**config.mk**
```make
export PLATFORM = asap7
export DESIGN_NAME = scrambler_descrambler_loopback_p
export DESIGN_NICKNAME = d
export VERILOG_FILES = /design/src/rtl/scrambler_descrambler_loopback_p.sv
export SDC_FILE = /design/constraint.sdc
export NUM_CORES = 1
export LEC_CHECK = 0
export ABC_AREA = 1
export ABC_CLOCK_PERIOD_IN_PS = 880
export BUFFER_PORTS_ARGS = -buffer_cell BUFx4_ASAP7_75t_R
export CAP_MARGIN = 40
export CORE_MARGIN = 1.5
export CORE_UTILIZATION = 40
export CORNER = TC
export CTS_CLUSTER_DIAMETER = 30
export DETAILED_ROUTE_END_ITERATION = 12
export GPL_TIMING_DRIVEN = 0
export MAX_ROUTING_LAYER = M5
export SLEW_MARGIN = 20
export SYNTH_ARGS = -nofsm -noshare
export SYNTH_HDL_FRONTEND = slang
export SYNTH_SLANG_ARGS = --single-unit
```
**constraint.sdc**
```tcl
# times in ps, capacitances in fF
create_clock -name clk -period 880 [get_ports clk]
set_input_delay 176 -clock clk [delete_from_list [all_inputs] [get_ports clk]]
set_output_delay 176 -clock clk [all_outputs]
set_load 10 [all_outputs]
```
**src/rtl/scrambler_descrambler_loopback_p.sv**
```systemverilog
// Parametrised scrambler -> error-injection point -> descrambler loopback with a
// built-in checker that reports lock and a saturating mismatched-bit count.
module scrambler_descrambler_loopback_p #(
    parameter int                DATA_W = 8,
    parameter int                LFSR_W = 7,
    parameter logic [LFSR_W-1:0] POLY   = 7'h60,
    parameter logic [LFSR_W-1:0] SEED   = 7'h7F,
    parameter int                MODE   = 0,
    parameter int                CNT_W  = 16
) (
    input  logic              clk,
    input  logic              rst,
    input  logic              enable,
    input  logic              reseed,
    input  logic              in_valid,
    input  logic [DATA_W-1:0] in_data,
    input  logic              err_inject,
    output logic [DATA_W-1:0] scrambled_out,
    output logic              scr_valid,
    output logic [DATA_W-1:0] descrambled_out,
    output logic              dsc_valid,
    output logic              lock,
    output logic [CNT_W-1:0]  err_cnt,
    output logic              err_flag
);

    localparam int PC_W  = $clog2(DATA_W + 1);
    localparam int SUM_W = ((CNT_W > PC_W) ? CNT_W : PC_W) + 1;
    localparam logic [CNT_W-1:0] CNT_MAX = '1;

    logic [LFSR_W-1:0] scr_lfsr, dsc_lfsr;
    logic [LFSR_W-1:0] scr_state, dsc_state;
    logic [DATA_W-1:0] scr_word, dsc_word, rx_word, mis_word, ref_data;
    logic              inj_r;
    logic              scr_p, dsc_p;
    logic [SUM_W-1:0]  pop, cnt_sum;
    logic [CNT_W-1:0]  cnt_next;
    logic [5:0]        bits_seen, bits_next;
    logic [6:0]        bits_sum;
    logic              lock_next;

    // NOTE: blocking assignments chain DATA_W LFSR steps inside a single cycle.
    always_comb begin
        scr_state = scr_lfsr;
        scr_word  = '0;
        scr_p     = 1'b0;
        for (int j = 0; j < DATA_W; j++) begin
            scr_p       = ^(scr_state & POLY);
            scr_word[j] = in_data[j] ^ scr_p;
            scr_state   = {scr_state[LFSR_W-2:0], (MODE != 0) ? scr_word[j] : scr_p};
        end
    end

    // The descrambler always works on the received word, i.e. after injection.
    always_comb begin
        rx_word    = scrambled_out;
        rx_word[0] = scrambled_out[0] ^ inj_r;
        dsc_state  = dsc_lfsr;
        dsc_word   = '0;
        dsc_p      = 1'b0;
        for (int j = 0; j < DATA_W; j++) begin
            dsc_p       = ^(dsc_state & POLY);
            dsc_word[j] = rx_word[j] ^ dsc_p;
            dsc_state   = {dsc_state[LFSR_W-2:0], (MODE != 0) ? rx_word[j] : dsc_p};
        end
    end

    always_comb begin
        mis_word = dsc_word ^ ref_data;
        pop      = '0;
        for (int j = 0; j < DATA_W; j++) begin
            pop = pop + SUM_W'(mis_word[j]);
        end
        cnt_sum  = SUM_W'(err_cnt) + pop;
        cnt_next = (cnt_sum > SUM_W'(CNT_MAX)) ? CNT_MAX : cnt_sum[CNT_W-1:0];
    end

    // Multiplicative lock needs LFSR_W received bits; the counter saturates there.
    always_comb begin
        bits_sum  = {1'b0, bits_seen} + 7'(DATA_W);
        bits_next = (bits_sum >= 7'(LFSR_W)) ? 6'(LFSR_W) : bits_sum[5:0];
        lock_next = (MODE == 0) || (bits_sum >= 7'(LFSR_W));
    end

    always_ff @(posedge clk or negedge rst) begin
        if (!rst) begin
            scr_lfsr        <= SEED;
            dsc_lfsr        <= SEED;
            scrambled_out   <= '0;
            scr_valid       <= 1'b0;
            descrambled_out <= '0;
            dsc_valid       <= 1'b0;
            lock            <= 1'b0;
            err_cnt         <= '0;
            err_flag        <= 1'b0;
            inj_r           <= 1'b0;
            ref_data        <= '0;
            bits_seen       <= '0;
        end else if (enable) begin
            if (reseed) begin
                scr_lfsr  <= SEED;
                dsc_lfsr  <= SEED;
                scr_valid <= 1'b0;
                dsc_valid <= 1'b0;
                lock      <= 1'b0;
                err_cnt   <= '0;
                err_flag  <= 1'b0;
                bits_seen <= '0;
            end else begin
                if (in_valid) begin
                    scr_lfsr      <= scr_state;
                    scrambled_out <= scr_word;
                    inj_r         <= err_inject;
                    ref_data      <= in_data;
                end
                scr_valid <= in_valid;

                if (scr_valid) begin
                    dsc_lfsr        <= dsc_state;
                    descrambled_out <= dsc_word;
                    bits_seen       <= bits_next;
                    lock            <= lock_next;
                    if (lock_next) begin
                        err_cnt <= cnt_next;
                    end
                end
                dsc_valid <= scr_valid;
                err_flag  <= scr_valid && lock_next && (pop != '0);
            end
        end
    end

endmodule

```
After elaboration in Yosys (flattened, before gate mapping) --
Index checks and enable logic that the tools add are counted.
Cells by class: $add $sub $neg 8, order comparisons 1, muxes and demuxes 12, bitwise logic cells 19, reductions and logical operators 24
Operators by type and width (count):
- $reduce_xor 7->1 | 16
- $mux 16 | 3
- $mux 7 | 4
- $add 16x8->17 | 1
- $gt 17x16->1 const B | 1
- $reduce_bool 17->1 | 1
- $xor 1x1->1 | 17
- $add 7x1->8 | 1
- $xor 8x8->8 | 1
- $add 6x1->7 | 1
- $add 5x1->6 | 1
- $reduce_and 3->1 | 2
- $add 4x1->5 | 1
- $mux 1 | 5
- $add 3x1->4 | 1
- $reduce_and 2->1 | 2
- $reduce_bool 2->1 | 2
- $add 2x1->3 | 1
- $add 1x1->2 | 1
- $logic_and 1x1->1 | 1
- $not 1->1 | 1
Word-level totals: register bits after elaboration 59, output and inout bits 36

Depth between registers and ports, before layout --
Gate-level depths: netlist of run 1.
depth after elaboration 16, mapped depth 20, depth with buffers taken out 18

Worst setup path after synthesis of run 1 --
OpenSTA, ideal clock, no wires.
kind register to register, from reg scrambled_out[1], to reg err_cnt[7], data arrival time 706.7 ps, data required time 851.7 ps, path slack 145.0 ps, stages on the path, launching flop included 19, clock period less this slack 735.0 ps, path through DFFASRHQNx1 -> INVx1 -> XOR2x2 -> XNOR2x2 -> FAx1 -> FAx1 -> FAx1 -> INVx1 -> OAI21x1 -> XOR2x2 -> FAx1 -> INVx1 -> OAI21x1 -> AOI21x1 -> OAI21x1 -> NOR2x2 -> BUFx12f -> AOI21x1 -> OAI21x1
Between the ends: cells in the longest elaborated chain, start to end 14
Ends and longest elaborated chain:
- start, declared | line 18 | output logic [DATA_W-1:0] scrambled_out,
- start signal, assigned | line 112 | scrambled_out <= scr_word;
- $xor 1x1->1 (*) | line 63 | dsc_word[j] = rx_word[j] ^ dsc_p;
- $xor 8x8->8 (*) | line 69 | mis_word = dsc_word ^ ref_data;
- $add 1x1->2 (*) | line 72 | pop = pop + SUM_W'(mis_word[j]);
- $add 2x1->3 (*) | line 72
- $add 3x1->4 (*) | line 72
- $add 4x1->5 (*) | line 72
- $add 5x1->6 (*) | line 72
- $add 6x1->7 (*) | line 72
- $add 7x1->8 (*) | line 72
- $add 16x8->17 (*) | line 74 | cnt_sum = SUM_W'(err_cnt) + pop;
- $gt 17x16->1 | line 75 | cnt_next = (cnt_sum > SUM_W'(CNT_MAX)) ? CNT_MAX : cnt_sum[CNT_W-1:0];
- $mux 16 (*) | line 75
- $mux 16 (*) | line 118 | if (scr_valid) begin
- $mux 16 (*) | line 100 | if (reseed) begin
- end signal, assigned | line 124 | err_cnt <= cnt_next;
- end, declared | line 23 | output logic [CNT_W-1:0] err_cnt,
Every way passes the cells marked *; elsewhere a longest branch is shown, timed or not. The select of a mux whose other input is x is not followed. A chain may end at the register's enable or synchronous reset.

Worst setup path in the final report of run 1 --
from reg dsc_lfsr[4], to reg err_cnt[7]
Between the ends: cells in the longest elaborated chain, start to end 15
Ends and longest elaborated chain:
- start, declared | line 31 | logic [LFSR_W-1:0] scr_lfsr, dsc_lfsr;
- start signal, assigned | line 119 | dsc_lfsr <= dsc_state;
- $reduce_xor 7->1 | line 62 | dsc_p = ^(dsc_state & POLY);
- $xor 1x1->1 | line 63
- $xor 8x8->8 (*) | line 69
- $add 1x1->2 | line 72
- $add 2x1->3 | line 72
- $add 3x1->4 | line 72
- $add 4x1->5 | line 72
- $add 5x1->6 | line 72
- $add 6x1->7 | line 72
- $add 7x1->8 (*) | line 72
- $add 16x8->17 (*) | line 74
- $gt 17x16->1 | line 75
- $mux 16 (*) | line 75
- $mux 16 (*) | line 118
- $mux 16 (*) | line 100
Marks and branches as above.

==> run_results.csv, run 1 <==
group,metric,value,unit
status,status,"completed",
drt,wl_per_cell,1.77,um
setup_path,critical_path.top_delay_family,"adder cells",
power_and_ir_drop,power,0.607,mW
clock_network,cts_tree,"built",
placement,placed_area,66.4,um^2
timing,tns,0,ps
drt,via_count,3634,
grt,grt_pass1_vias,3520,
logic_synthesis,synthTopCellsByArea,"DFFASRHQNx1, XOR2x2, NOR2x1",
drt,m4WireLength,67,um
drt,route.m3.wl,528,um
timing,min_period_over_period,89.1,%
setup_path,slowest_stage,"FAx1",
floorplanning,rows,43,
hold_path,worstHoldPathType,"register to register",
timing,rsz0062_at_grt,"false",
layout,drive_gt1_share,29.5,%
drt,initialDrtViolationCount,87,
timing,fin_ws,95.8,ps
layout,multiInputGateArea,29.4,um^2
placement,gp_congestion,0.560,
layout,final_area,68.1,um^2
clock_network,tritoncts.num_buffers,9,
clock_network,cts_hold_buf,0,
logic_synthesis,syn_area,56.4,um^2
logic_synthesis,yosysMostFrequentCell,"INVx1",
grt,grt_util_m4,1.95,%
power_and_ir_drop,peakVddDrop,0.00450,V
setup_path,critical_path.max_stage_delay,93,ps
drt,routed_wirelength,1080,um
timing,tightest_slew,164,ps
clock_network,clk_pin_slew,20,ps
clock_network,cts.repair.resized,0,
drt,viasPerCell,5.94,
drt,dr.pass1.iters,3,
timing,relSlewSlack,48.8,%
layout,nFillCells,752,
floorplanning,start_util,41.1,%
setup_path,path_max_fanout,10,
logic_synthesis,yosys_warnings,1,
timing,finalSetupViolCount,0,
timing,layout_min_cycle_time,784,ps
setup_path,reg2reg_to,"err_cnt[7]$_DFFE_PN0P_",
logic_synthesis,async_flop_share,100,%
setup_path,r2r_start,"dsc_lfsr[4]$_DFFE_PN1P_",
clock_network,cts_buffer_depth,2,
timing,slew_violations,0,
grt,grt_max_degree,60,
setup_path,worstPathArrival,828,ps
grt,use_m2,14.0,%
timing,hold_viol,0,
logic_synthesis,yosysSeqAreaShare,39.7,%
drt,final_antenna_net_count,0,
placement,portBuffers,49,
logic_synthesis,yosys.area.top_type,"DFFASRHQNx1",
hold_path,holdPathEnd,"err_cnt[1]$_DFFE_PN0P_",
clock_network,cts-root-buf,"BUFx4",
grt,m3_usage,12.1,%
setup_path,path_cells,"BUFx6f, XOR2x2, XOR2x2, XNOR2x2, FAx1, FAx1, FAx1, INVx1, OAI21x1, XOR2x2, FAx1, INVx1, OAI21x1, AOI21x1, OAI21x1, NOR2x2, BUFx12f, AOI21x1, OAI21x1",
logic_synthesis,synth_ff_type,"DFFASRHQNx1",
floorplanning,fp.dieW,14.9,um
clock_network,cts_setup_buffers,0,
power_and_ir_drop,power_per_cell_area,8910,nW/um^2
grt,grt.busiest_layer,"M2",
job,drv_cap,0,
layout,n_antenna_cell,0,
layout,seqCellArea,22.4,um^2
grt,grt_pass1_wl,1770,um
timing,clock.fmax,1.28,GHz
clock_network,htree_levels,3,
grt,grt_use_total,8.11,%
floorplanning,dieHeight,14.9,um
floorplanning,io_pins,50,
floorplanning,die-area,221,um^2
placement,dp_hpwl,834,um
setup_path,rrSetupSlack,96,ps
logic_synthesis,syn-mean-instance-area,0.140,um^2
drt,wl_m2,451,um
setup_path,critPathKind,"register to register",
logic_synthesis,synth_seq_cells,59,
hold_path,hold-path-cell-count,1,
setup_path,path_buf_inv,4,
setup_path,r2r_cells,19,
setup_path,worst_setup_path_end_kind,"register",
placement,place_ws,88.0,ps
logic_synthesis,synth_top_cell_area_share,39.7,%
floorplanning,coreArea,137,um^2
setup_path,cp-start-kind,"register",
layout,area_delta_synth_final,20.8,%
clock_network,cts_sinks,59,
hold_path,worstHoldStart,"err_cnt[1]$_DFFE_PN0P_",
logic_synthesis,synth_common_cells,"INVx1, DFFASRHQNx1, NOR2x1",
setup_path,required,923,ps
power_and_ir_drop,p_leak,50.1,nW
layout,final_util,49.6,%
logic_synthesis,syn_inst,403,
grt,grt-ovfl-total,0,
layout,nets,539,
logic_synthesis,synth_cell_types,32,
drt,route.detailed.drc,0,
clock_network,insertion_delay,63,ps
timing,skew,4.08,ps
[flip-flops by register name, summed over array words and instances (netlist names)]
name,flops
scr_lfsr,7
descrambled_out,8
scrambled_out,8
scr_valid,1
inj_r,1
lock,1
dsc_valid,1
err_flag,1
err_cnt,16
dsc_lfsr,7
ref_data,8
[per-layer routing]
layer,up-vias,part of all wire [%]
M1,1422,-
M2,2034,42
M3,139,49
M4,39,6.2
M5,0,3.2
M6,0,0
M7,-,0
[how the worst max path moves through the flow]
stage	slack [ps]	end	startpoint	cells past startpoint
after floorplan	145	err_cnt[7]$_DFFE_PN0P_	scrambled_out[1]$_DFFE_PN0P_	18
after global placement	95	err_cnt[7]$_DFFE_PN0P_	dsc_lfsr[4]$_DFFE_PN1P_	19
after detailed placement	88	err_cnt[7]$_DFFE_PN0P_	dsc_lfsr[4]$_DFFE_PN1P_	19
after CTS	91	err_cnt[7]$_DFFE_PN0P_	dsc_lfsr[4]$_DFFE_PN1P_	19
after global routing	68	err_cnt[7]$_DFFE_PN0P_	dsc_lfsr[4]$_DFFE_PN1P_	19
final	96	err_cnt[7]$_DFFE_PN0P_	dsc_lfsr[4]$_DFFE_PN1P_	19
[where the power goes]
| part | switching [mW] | internal [mW] |
|---|---|---|
| clock | 0.0307 | 0.0314 |
| combinational | 0.245 | 0.200 |
| sequential | 0.0141 | 0.0857 |
| total | 0.290 | 0.317 |
[worst register-to-register path, stage delays in order (launching register included)]
cell and delay [ps]:
DFFASRHQNx1 62, BUFx6f 27, XOR2x2 32, XOR2x2 36
XNOR2x2 38, FAx1 66, FAx1 75, FAx1 93
INVx1 37, OAI21x1 28, XOR2x2 41, FAx1 30
INVx1 21, OAI21x1 19, AOI21x1 29, OAI21x1 42
NOR2x2 32, BUFx12f 27, AOI21x1 15, OAI21x1 16
[stage by stage]
stage,hold WS (ps),cells
2_1_floorplan,55.7,461
3_5_place_dp,58.4,596
5_1_grt,60.6,612
3_3_place_gp,58.2,596
4_1_cts,58.0,612
6_report,57.6,612
[cells by family after synthesis]
group	count (synthesis)	share of synthesized area [%]
simple gates	106	17.7
buf+inv	85	8.07
flops	59	39.7
fa+ha+maj	4	1.45
xor+xnor	49	14.0
other cells	1	0.0776
compound gates	99	19.1
[layout make-up]
| type | count | area share (%) |
|---|---|---|
| plain buffers | 15 | 2.12 |
| clock buffers | 13 | 2.16 |
| clock inverters | 3 | 0.342 |
| inverters | 70 | 4.56 |
| multi-input cells | 258 | 43.2 |
| flip-flops and latches | 59 | 32.8 |
| well taps | 86 | 3.68 |
| tie cells | 59 | 3.79 |
| repair buffers | 49 | 7.34 |
[layout by cell type (no fill, tap or decap), types with 2 or more instances in the layout]
cell	n
INVx1	67
DFFASRHQNx1	59
TIEHIx1	59
BUFx4	58
NOR2x1	47
NAND2x1	37
XOR2x2	30
OAI21x1	29
AO21x1	28
AOI21x1	19
XNOR2x2	18
OA21x2	14
BUFx2	13
AND3x1	7
AND2x2	5
OAI22x1	5
FAx1	4
INVx2	3
NOR3x1	3
BUFx6f	2
OA22x2	2
BUFx10	2
INVx3	2
Power figures use the tool's default switching activity.
==> run 2, diff against run 1 <==
Settings changed: ABC_CLOCK_PERIOD_IN_PS 880 to 680, SLEW_MARGIN 20 to 30.
Clock period 880 ps to 680 ps, I/O delays scaled along.
==> run 2 against run 1 <==
Global-route usage up 0.22 points. Critical path type unchanged. Cell area rose by 3.8%. Sequential cell count unchanged. Final cell count grew 3.6%. Routed wire length grew 4.2%. Count of clock-buffer cells in the layout is 3 higher. Non-clock buffer count grew 22.
==> run_results.csv, run 2 (synthesis gave the netlist of run 1 again) <==
group,metric,value,unit
timing,min_period_over_period,99.4,%
timing,slew_violations,0,
timing,layout_min_cycle_time,676,ps
layout,area_delta_synth_final,25.4,%
timing,relSlewSlack,44.8,%
floorplanning,dieHeight,14.9,um
power_and_ir_drop,power_per_cell_area,13400,nW/um^2
floorplanning,start_util,41.1,%
layout,top_register,"err_cnt",
setup_path,worst_setup_path_end_kind,"register",
placement,place_inst,596,
placement,gp_congestion,0.564,
layout,nets,561,
floorplanning,rows,43,
drt,dr.pass1.iters,3,
clock_network,cts_buffer_depth,2,
timing,rsz0062_at_grt,"true",
floorplanning,io_pins,50,
drt,viasPerCell,5.97,
clock_network,clk_pin_slew,20,ps
power_and_ir_drop,switching_share,44.0,%
floorplanning,die-area,221,um^2
setup_path,path_max_fanout,5,
power_and_ir_drop,power,0.947,mW
timing,clock.fmax,1.48,GHz
power_and_ir_drop,p_leak,54.2,nW
drt,route.detailed.drc,0,
grt,grt-ovfl-total,0,
power_and_ir_drop,peakVddDrop,0.00705,V
power_and_ir_drop,clock_power_share,9.2,%
floorplanning,fp.dieW,14.9,um
setup_path,required,720,ps
grt,grt_pass1_vias,3601,
setup_path,cp-start-kind,"register",
timing,skew,4.14,ps
layout,largest_register_ff_count,16,
layout,final_area,70.7,um^2
drt,routed_wirelength,1130,um
clock_network,cts_hold_buf,0,
clock_network,cts_sinks,59,
clock_network,cts-root-buf,"BUFx4",
placement,portBuffers,49,
drt,initialDrtViolationCount,99,
grt,grt_max_degree,60,
placement,placed_area,66.5,um^2
timing,tightest_slew,177,ps
layout,nFillCells,758,
clock_network,insertion_delay,62,ps
clock_network,tritoncts.num_buffers,9,
clock_network,htree_levels,3,
timing,hold_slack,57.5,ps
clock_network,cts_tree,"built",
drt,via_count,3785,
layout,drive_gt1_share,33.6,%
timing,finalSetupViolCount,0,
power_and_ir_drop,intPower,0.530,mW
timing,hold_viol,0,
grt,grt_pass1_wl,1820,um
timing,tns,0,ps
drt,wl_per_cell,1.78,um
job,drv_cap,0,
layout,final_cell_count_no_fill,634,
layout,n_antenna_cell,0,
setup_path,worstPathArrival,716,ps
grt,grt_use_total,8.33,%
setup_path,critPathKind,"register to register",
power_and_ir_drop,power_frac_comb,77.2,%
power_and_ir_drop,seq_power_share,13.6,%
hold_path,worstHoldPathType,"register to register",
layout,layout_common_cells,"INVx1, DFFASRHQNx1, TIEHIx1",
status,status,"completed",
floorplanning,coreArea,137,um^2
layout,mostFrequentLayoutCell,"INVx1",
drt,final_antenna_net_count,0,
power_and_ir_drop,p_switching,0.417,mW
placement,dp_hpwl,844,um
-- run 2: cell count changes in the layout (fill, tap and decap cells not counted) --
| cell | previous run | this run |
|---|---|---|
| NOR2x2 | 1 | 3 |
| NOR2x1 | 47 | 45 |
| BUFx6f | 2 | 4 |
| BUFx2 | 13 | 14 |
| INVx4 | 1 | 0 |
| INVx1 | 67 | 63 |
| NOR3x2 | 0 | 1 |
| BUFx8 | 0 | 2 |
| NOR3x1 | 3 | 2 |
| BUFx3 | 1 | 21 |
| INVx2 | 3 | 5 |
-- run 2: path summary, 6_finish.rpt --
check,cells past startpoint,endpoint,slack [ps],startpoint
min in group asynchronous,1,err_cnt[10]$_DFFE_PN0P_,97,rst
setup / recovery,20,err_cnt[3]$_DFFE_PN0P_,4,dsc_lfsr[4]$_DFFE_PN1P_
hold / removal,1,err_cnt[1]$_DFFE_PN0P_,57,err_cnt[1]$_DFFE_PN0P_
max in group asynchronous,1,scr_lfsr[0]$_DFFE_PN1P_,490,rst
hold reg to reg,1,err_cnt[1]$_DFFE_PN0P_,57,err_cnt[1]$_DFFE_PN0P_
setup reg to reg,20,err_cnt[3]$_DFFE_PN0P_,4,dsc_lfsr[4]$_DFFE_PN1P_
-- run 2: worst max-delay path, stage by stage (launching register included) --
cell	delay (ps)
DFFASRHQNx1	61
BUFx6f	23
XOR2x2	28
XOR2x2	36
XNOR2x2	38
FAx1	69
FAx1	84
FAx1	37
INVx1	19
XOR2x2	42
INVx3	11
XOR2x2	35
FAx1	21
INVx1	18
OAI21x1	17
AOI21x1	20
OAI21x1	21
NOR2x2	23
BUFx12f	23
NOR2x1	11
OAI22x1	13
-- run 2: final cells by class --
class | instances | area [um^2] | area share [%]
clock buffers | 16 | 1.90 | 2.68
repair buffers | 72 | 7.19 | 10.2
well taps | 86 | 2.51 | 3.55
tie cells | 59 | 2.58 | 3.65
inverters | 70 | 3.19 | 4.52
plain buffers | 14 | 1.30 | 1.84
multi-input cells | 258 | 29.7 | 42.0
flip-flops and latches | 59 | 22.4 | 31.6
-- run 2: power by group through the flow --
| stage | Sequential [mW] | Combinational (mW) | Clock, mW |
|---|---|---|---|
| 6_report | 0.129 | 0.731 | 0.0870 |
| 5_1_grt | 0.131 | 0.765 | 0.0915 |
| 4_1_cts | 0.129 | 0.611 | 0.0880 |
| 3_5_place_dp | 0.132 | 0.578 | 0 |
| 3_3_place_gp | 0.131 | 0.574 | 0 |
| 2_1_floorplan | 0.130 | 0.515 | 0 |
-- run 2: timing repair --
action	CTS	global route
setup endpoints to repair	16	16
pin swaps	17	16
resized for setup	1	9
setup buffers	12	10
gates cloned	0	1
-- run 2: routing by layer --
metal,track usage [%],wire length (um)
M4,1.79,62
M2,14.5,477
M3,12.6,550
M7,-,0
M5,2.31,37
M6,-,0
-- run 2: metrics by stage --
stage / util, % / setup slack [ps]
finish: 51.5 / 4.27
global placement: 48.4 / -119
global route: 51.5 / -26.4
CTS: 50.6 / -6.67
detailed placement: 48.4 / -120
floorplan: - / -51.0
==> run 3, diff against run 2 <==
Settings changed: CORE_UTILIZATION 40 to 50, CTS_BUF_LIST set to BUFx8_ASAP7_75t_R, PLACE_DENSITY set to 0.74.
==> run 3 against run 2 <==
The flow now finishes with violations (negative setup slack). Critical endpoint unchanged. Die area shrank 16%. Critical path type unchanged. Via count is 1.4% higher. Maximum frequency down 1.2%. Non-clock buffer count fell by 5. Register-to-register slack lost 8 ps. Critical path depth fell by 1. First-iteration DRC count fell by 36%. Largest power group unchanged. Sequential power is essentially flat.
==> run_results.csv, run 3 (synthesis gave the netlist of run 1 again) <==
group,metric,value,unit
placement,dp_hpwl,838,um
timing,rsz0062_at_grt,"true",
job,drv_cap,0,
placement,gp_congestion,0.597,
setup_path,slowest_stage,"FAx1",
setup_path,path_buf_inv,4,
grt,grt_pass1_wl,1790,um
layout,n_antenna_cell,0,
timing,slew_violations,0,
placement,portBuffers,49,
floorplanning,start_util,51.9,%
setup_path,critical_path.max_stage_delay,81,ps
setup_path,cp-start-kind,"register",
floorplanning,fp.dieW,13.6,um
layout,top_register,"err_cnt",
timing,clock.fmax,1.46,GHz
timing,hold_viol,0,
layout,mostFrequentLayoutCell,"INVx1",
setup_path,worstPathArrival,712,ps
timing,layout_min_cycle_time,684,ps
floorplanning,coreArea,109,um^2
layout,layout_common_cells,"INVx1, DFFASRHQNx1, TIEHIx1",
status,violations,"negative setup slack",
drt,routed_wirelength,1110,um
grt,grt-ovfl-total,0,
clock_network,tritoncts.num_buffers,9,
setup_path,required,709,ps
clock_network,cts_tree,"built",
placement,place_ws,-122,ps
timing,tightest_slew,176,ps
drt,route.m3.wl,553,um
layout,nets,556,
timing,relSlewSlack,44.9,%
setup_path,crit_path_frequent_cell,"FAx1",
clock_network,cts_buffer_depth,2,
drt,initialDrtViolationCount,63,
layout,drive_gt1_share,32.2,%
grt,grt_pass1_vias,3615,
setup_path,path_max_fanout,5,
timing,hold_slack,58.9,ps
clock_network,clk_pin_slew,13,ps
hold_path,worstHoldPathType,"register to register",
timing,min_period_over_period,101,%
status,status,"finished, violations left",
floorplanning,io_pins,50,
layout,area_delta_synth_final,24.6,%
setup_path,critical_path.top_delay_family,"adder cells",
timing,finalSetupViolCount,8,
setup_path,path_cells,"BUFx6f, XOR2x2, XOR2x2, XNOR2x2, FAx1, FAx1, FAx1, INVx1, OAI21x1, XOR2x2, FAx1, INVx1, OAI21x1, AOI21x1, OAI21x1, NOR2x2, BUFx12f, NOR2x1, OAI22x1",
clock_network,cts_hold_buf,0,
drt,wl_m2,439,um
drt,m4WireLength,72,um
drt,final_antenna_net_count,0,
clock_network,cts_sinks,59,
layout,largest_register_ff_count,16,
clock_network,cts-root-buf,"BUFx8",
power_and_ir_drop,p_leak,54.6,nW
drt,viasPerCell,6.20,
setup_path,critPathKind,"register to register",
timing,skew,3.05,ps
drt,route.detailed.drc,0,
timing,fin_ws,-3.59,ps
grt,grt_use_total,9.97,%
grt,grt_max_degree,60,
setup_path,worst_setup_path_end_kind,"register",
floorplanning,dieHeight,13.6,um
power_and_ir_drop,peakVddDrop,0.0114,V
floorplanning,die-area,186,um^2
floorplanning,rows,38,
clock_network,insertion_delay,53,ps
clock_network,htree_levels,3,
drt,dr.pass1.iters,4,
power_and_ir_drop,power_per_cell_area,12500,nW/um^2
drt,wl_per_cell,1.79,um
drt,via_count,3837,
==> run 3: cell type report <==
class,count,area (um^2)
Multi-Input combinational cell,258,29.6
Fill cell,588,38.3
Clock buffer,11,1.92
Clock inverter,5,0.248
Inverter,70,3.15
Tie cell,59,2.58
Tap cell,76,2.22
Buffer,14,1.30
Timing Repair Buffer,67,6.87
Sequential cell,59,22.4
==> run 3: worst paths after layout <==
kind,startpoint,end,slack [ps],cells past startpoint
min in group asynchronous,rst,descrambled_out[2]$_DFFE_PN0P_,107,1
setup / recovery,dsc_lfsr[3]$_DFFE_PN1P_,err_cnt[3]$_DFFE_PN0P_,-4,19
max in group asynchronous,rst,scr_lfsr[6]$_DFFE_PN1P_,480,1
hold reg to reg,err_cnt[1]$_DFFE_PN0P_,err_cnt[1]$_DFFE_PN0P_,59,1
setup reg to reg,dsc_lfsr[3]$_DFFE_PN1P_,err_cnt[3]$_DFFE_PN0P_,-4,19
hold / removal,err_cnt[1]$_DFFE_PN0P_,err_cnt[1]$_DFFE_PN0P_,59,1
==> run 3: timing repair <==
action / CTS / global route
pin swaps: 15 / 5
endpoints found under the hold margin: 0 / 0
gates resized for setup: 6 / 2
setup buffers: 13 / 4
endpoints found under the setup margin: 16 / 16
gates cloned: 1 / 0
==> run 3: layer usage <==
metal | track usage (%) | vias to the layer above | part of all wire [%]
M1 | - | 1456 | -
M2 | 17.6 | 2171 | 40
M3 | 15.2 | 175 | 50
M4 | 1.82 | 35 | 6.5
M5 | 2.82 | 0 | 3.9
M6 | - | 0 | 0
M7 | - | - | 0
==> run 3: through the flow <==
stage / cells / setup TNS (ps) / util [%] / instance area [um^2] / total power [mW]
floorplan: 461 / -594 / - / 59.0 / 0.645
global placement: 586 / -1451 / 60.9 / 66.2 / 0.702
detailed placement: 586 / -1681 / 60.9 / 66.2 / 0.709
CTS: 616 / -71.4 / 64.4 / 69.9 / 0.867
global route: 619 / -381 / 64.7 / 70.3 / 0.911
finish: 619 / -10.6 / 64.7 / 70.3 / 0.879
==> run 3: where the power goes <==
part / internal (mW) / leakage, nW / switching [mW]
Combinational: 0.309 / 41.8 / 0.346
Clock: 0.0560 / 2.81 / 0.0387
Sequential: 0.112 / 9.96 / 0.0182
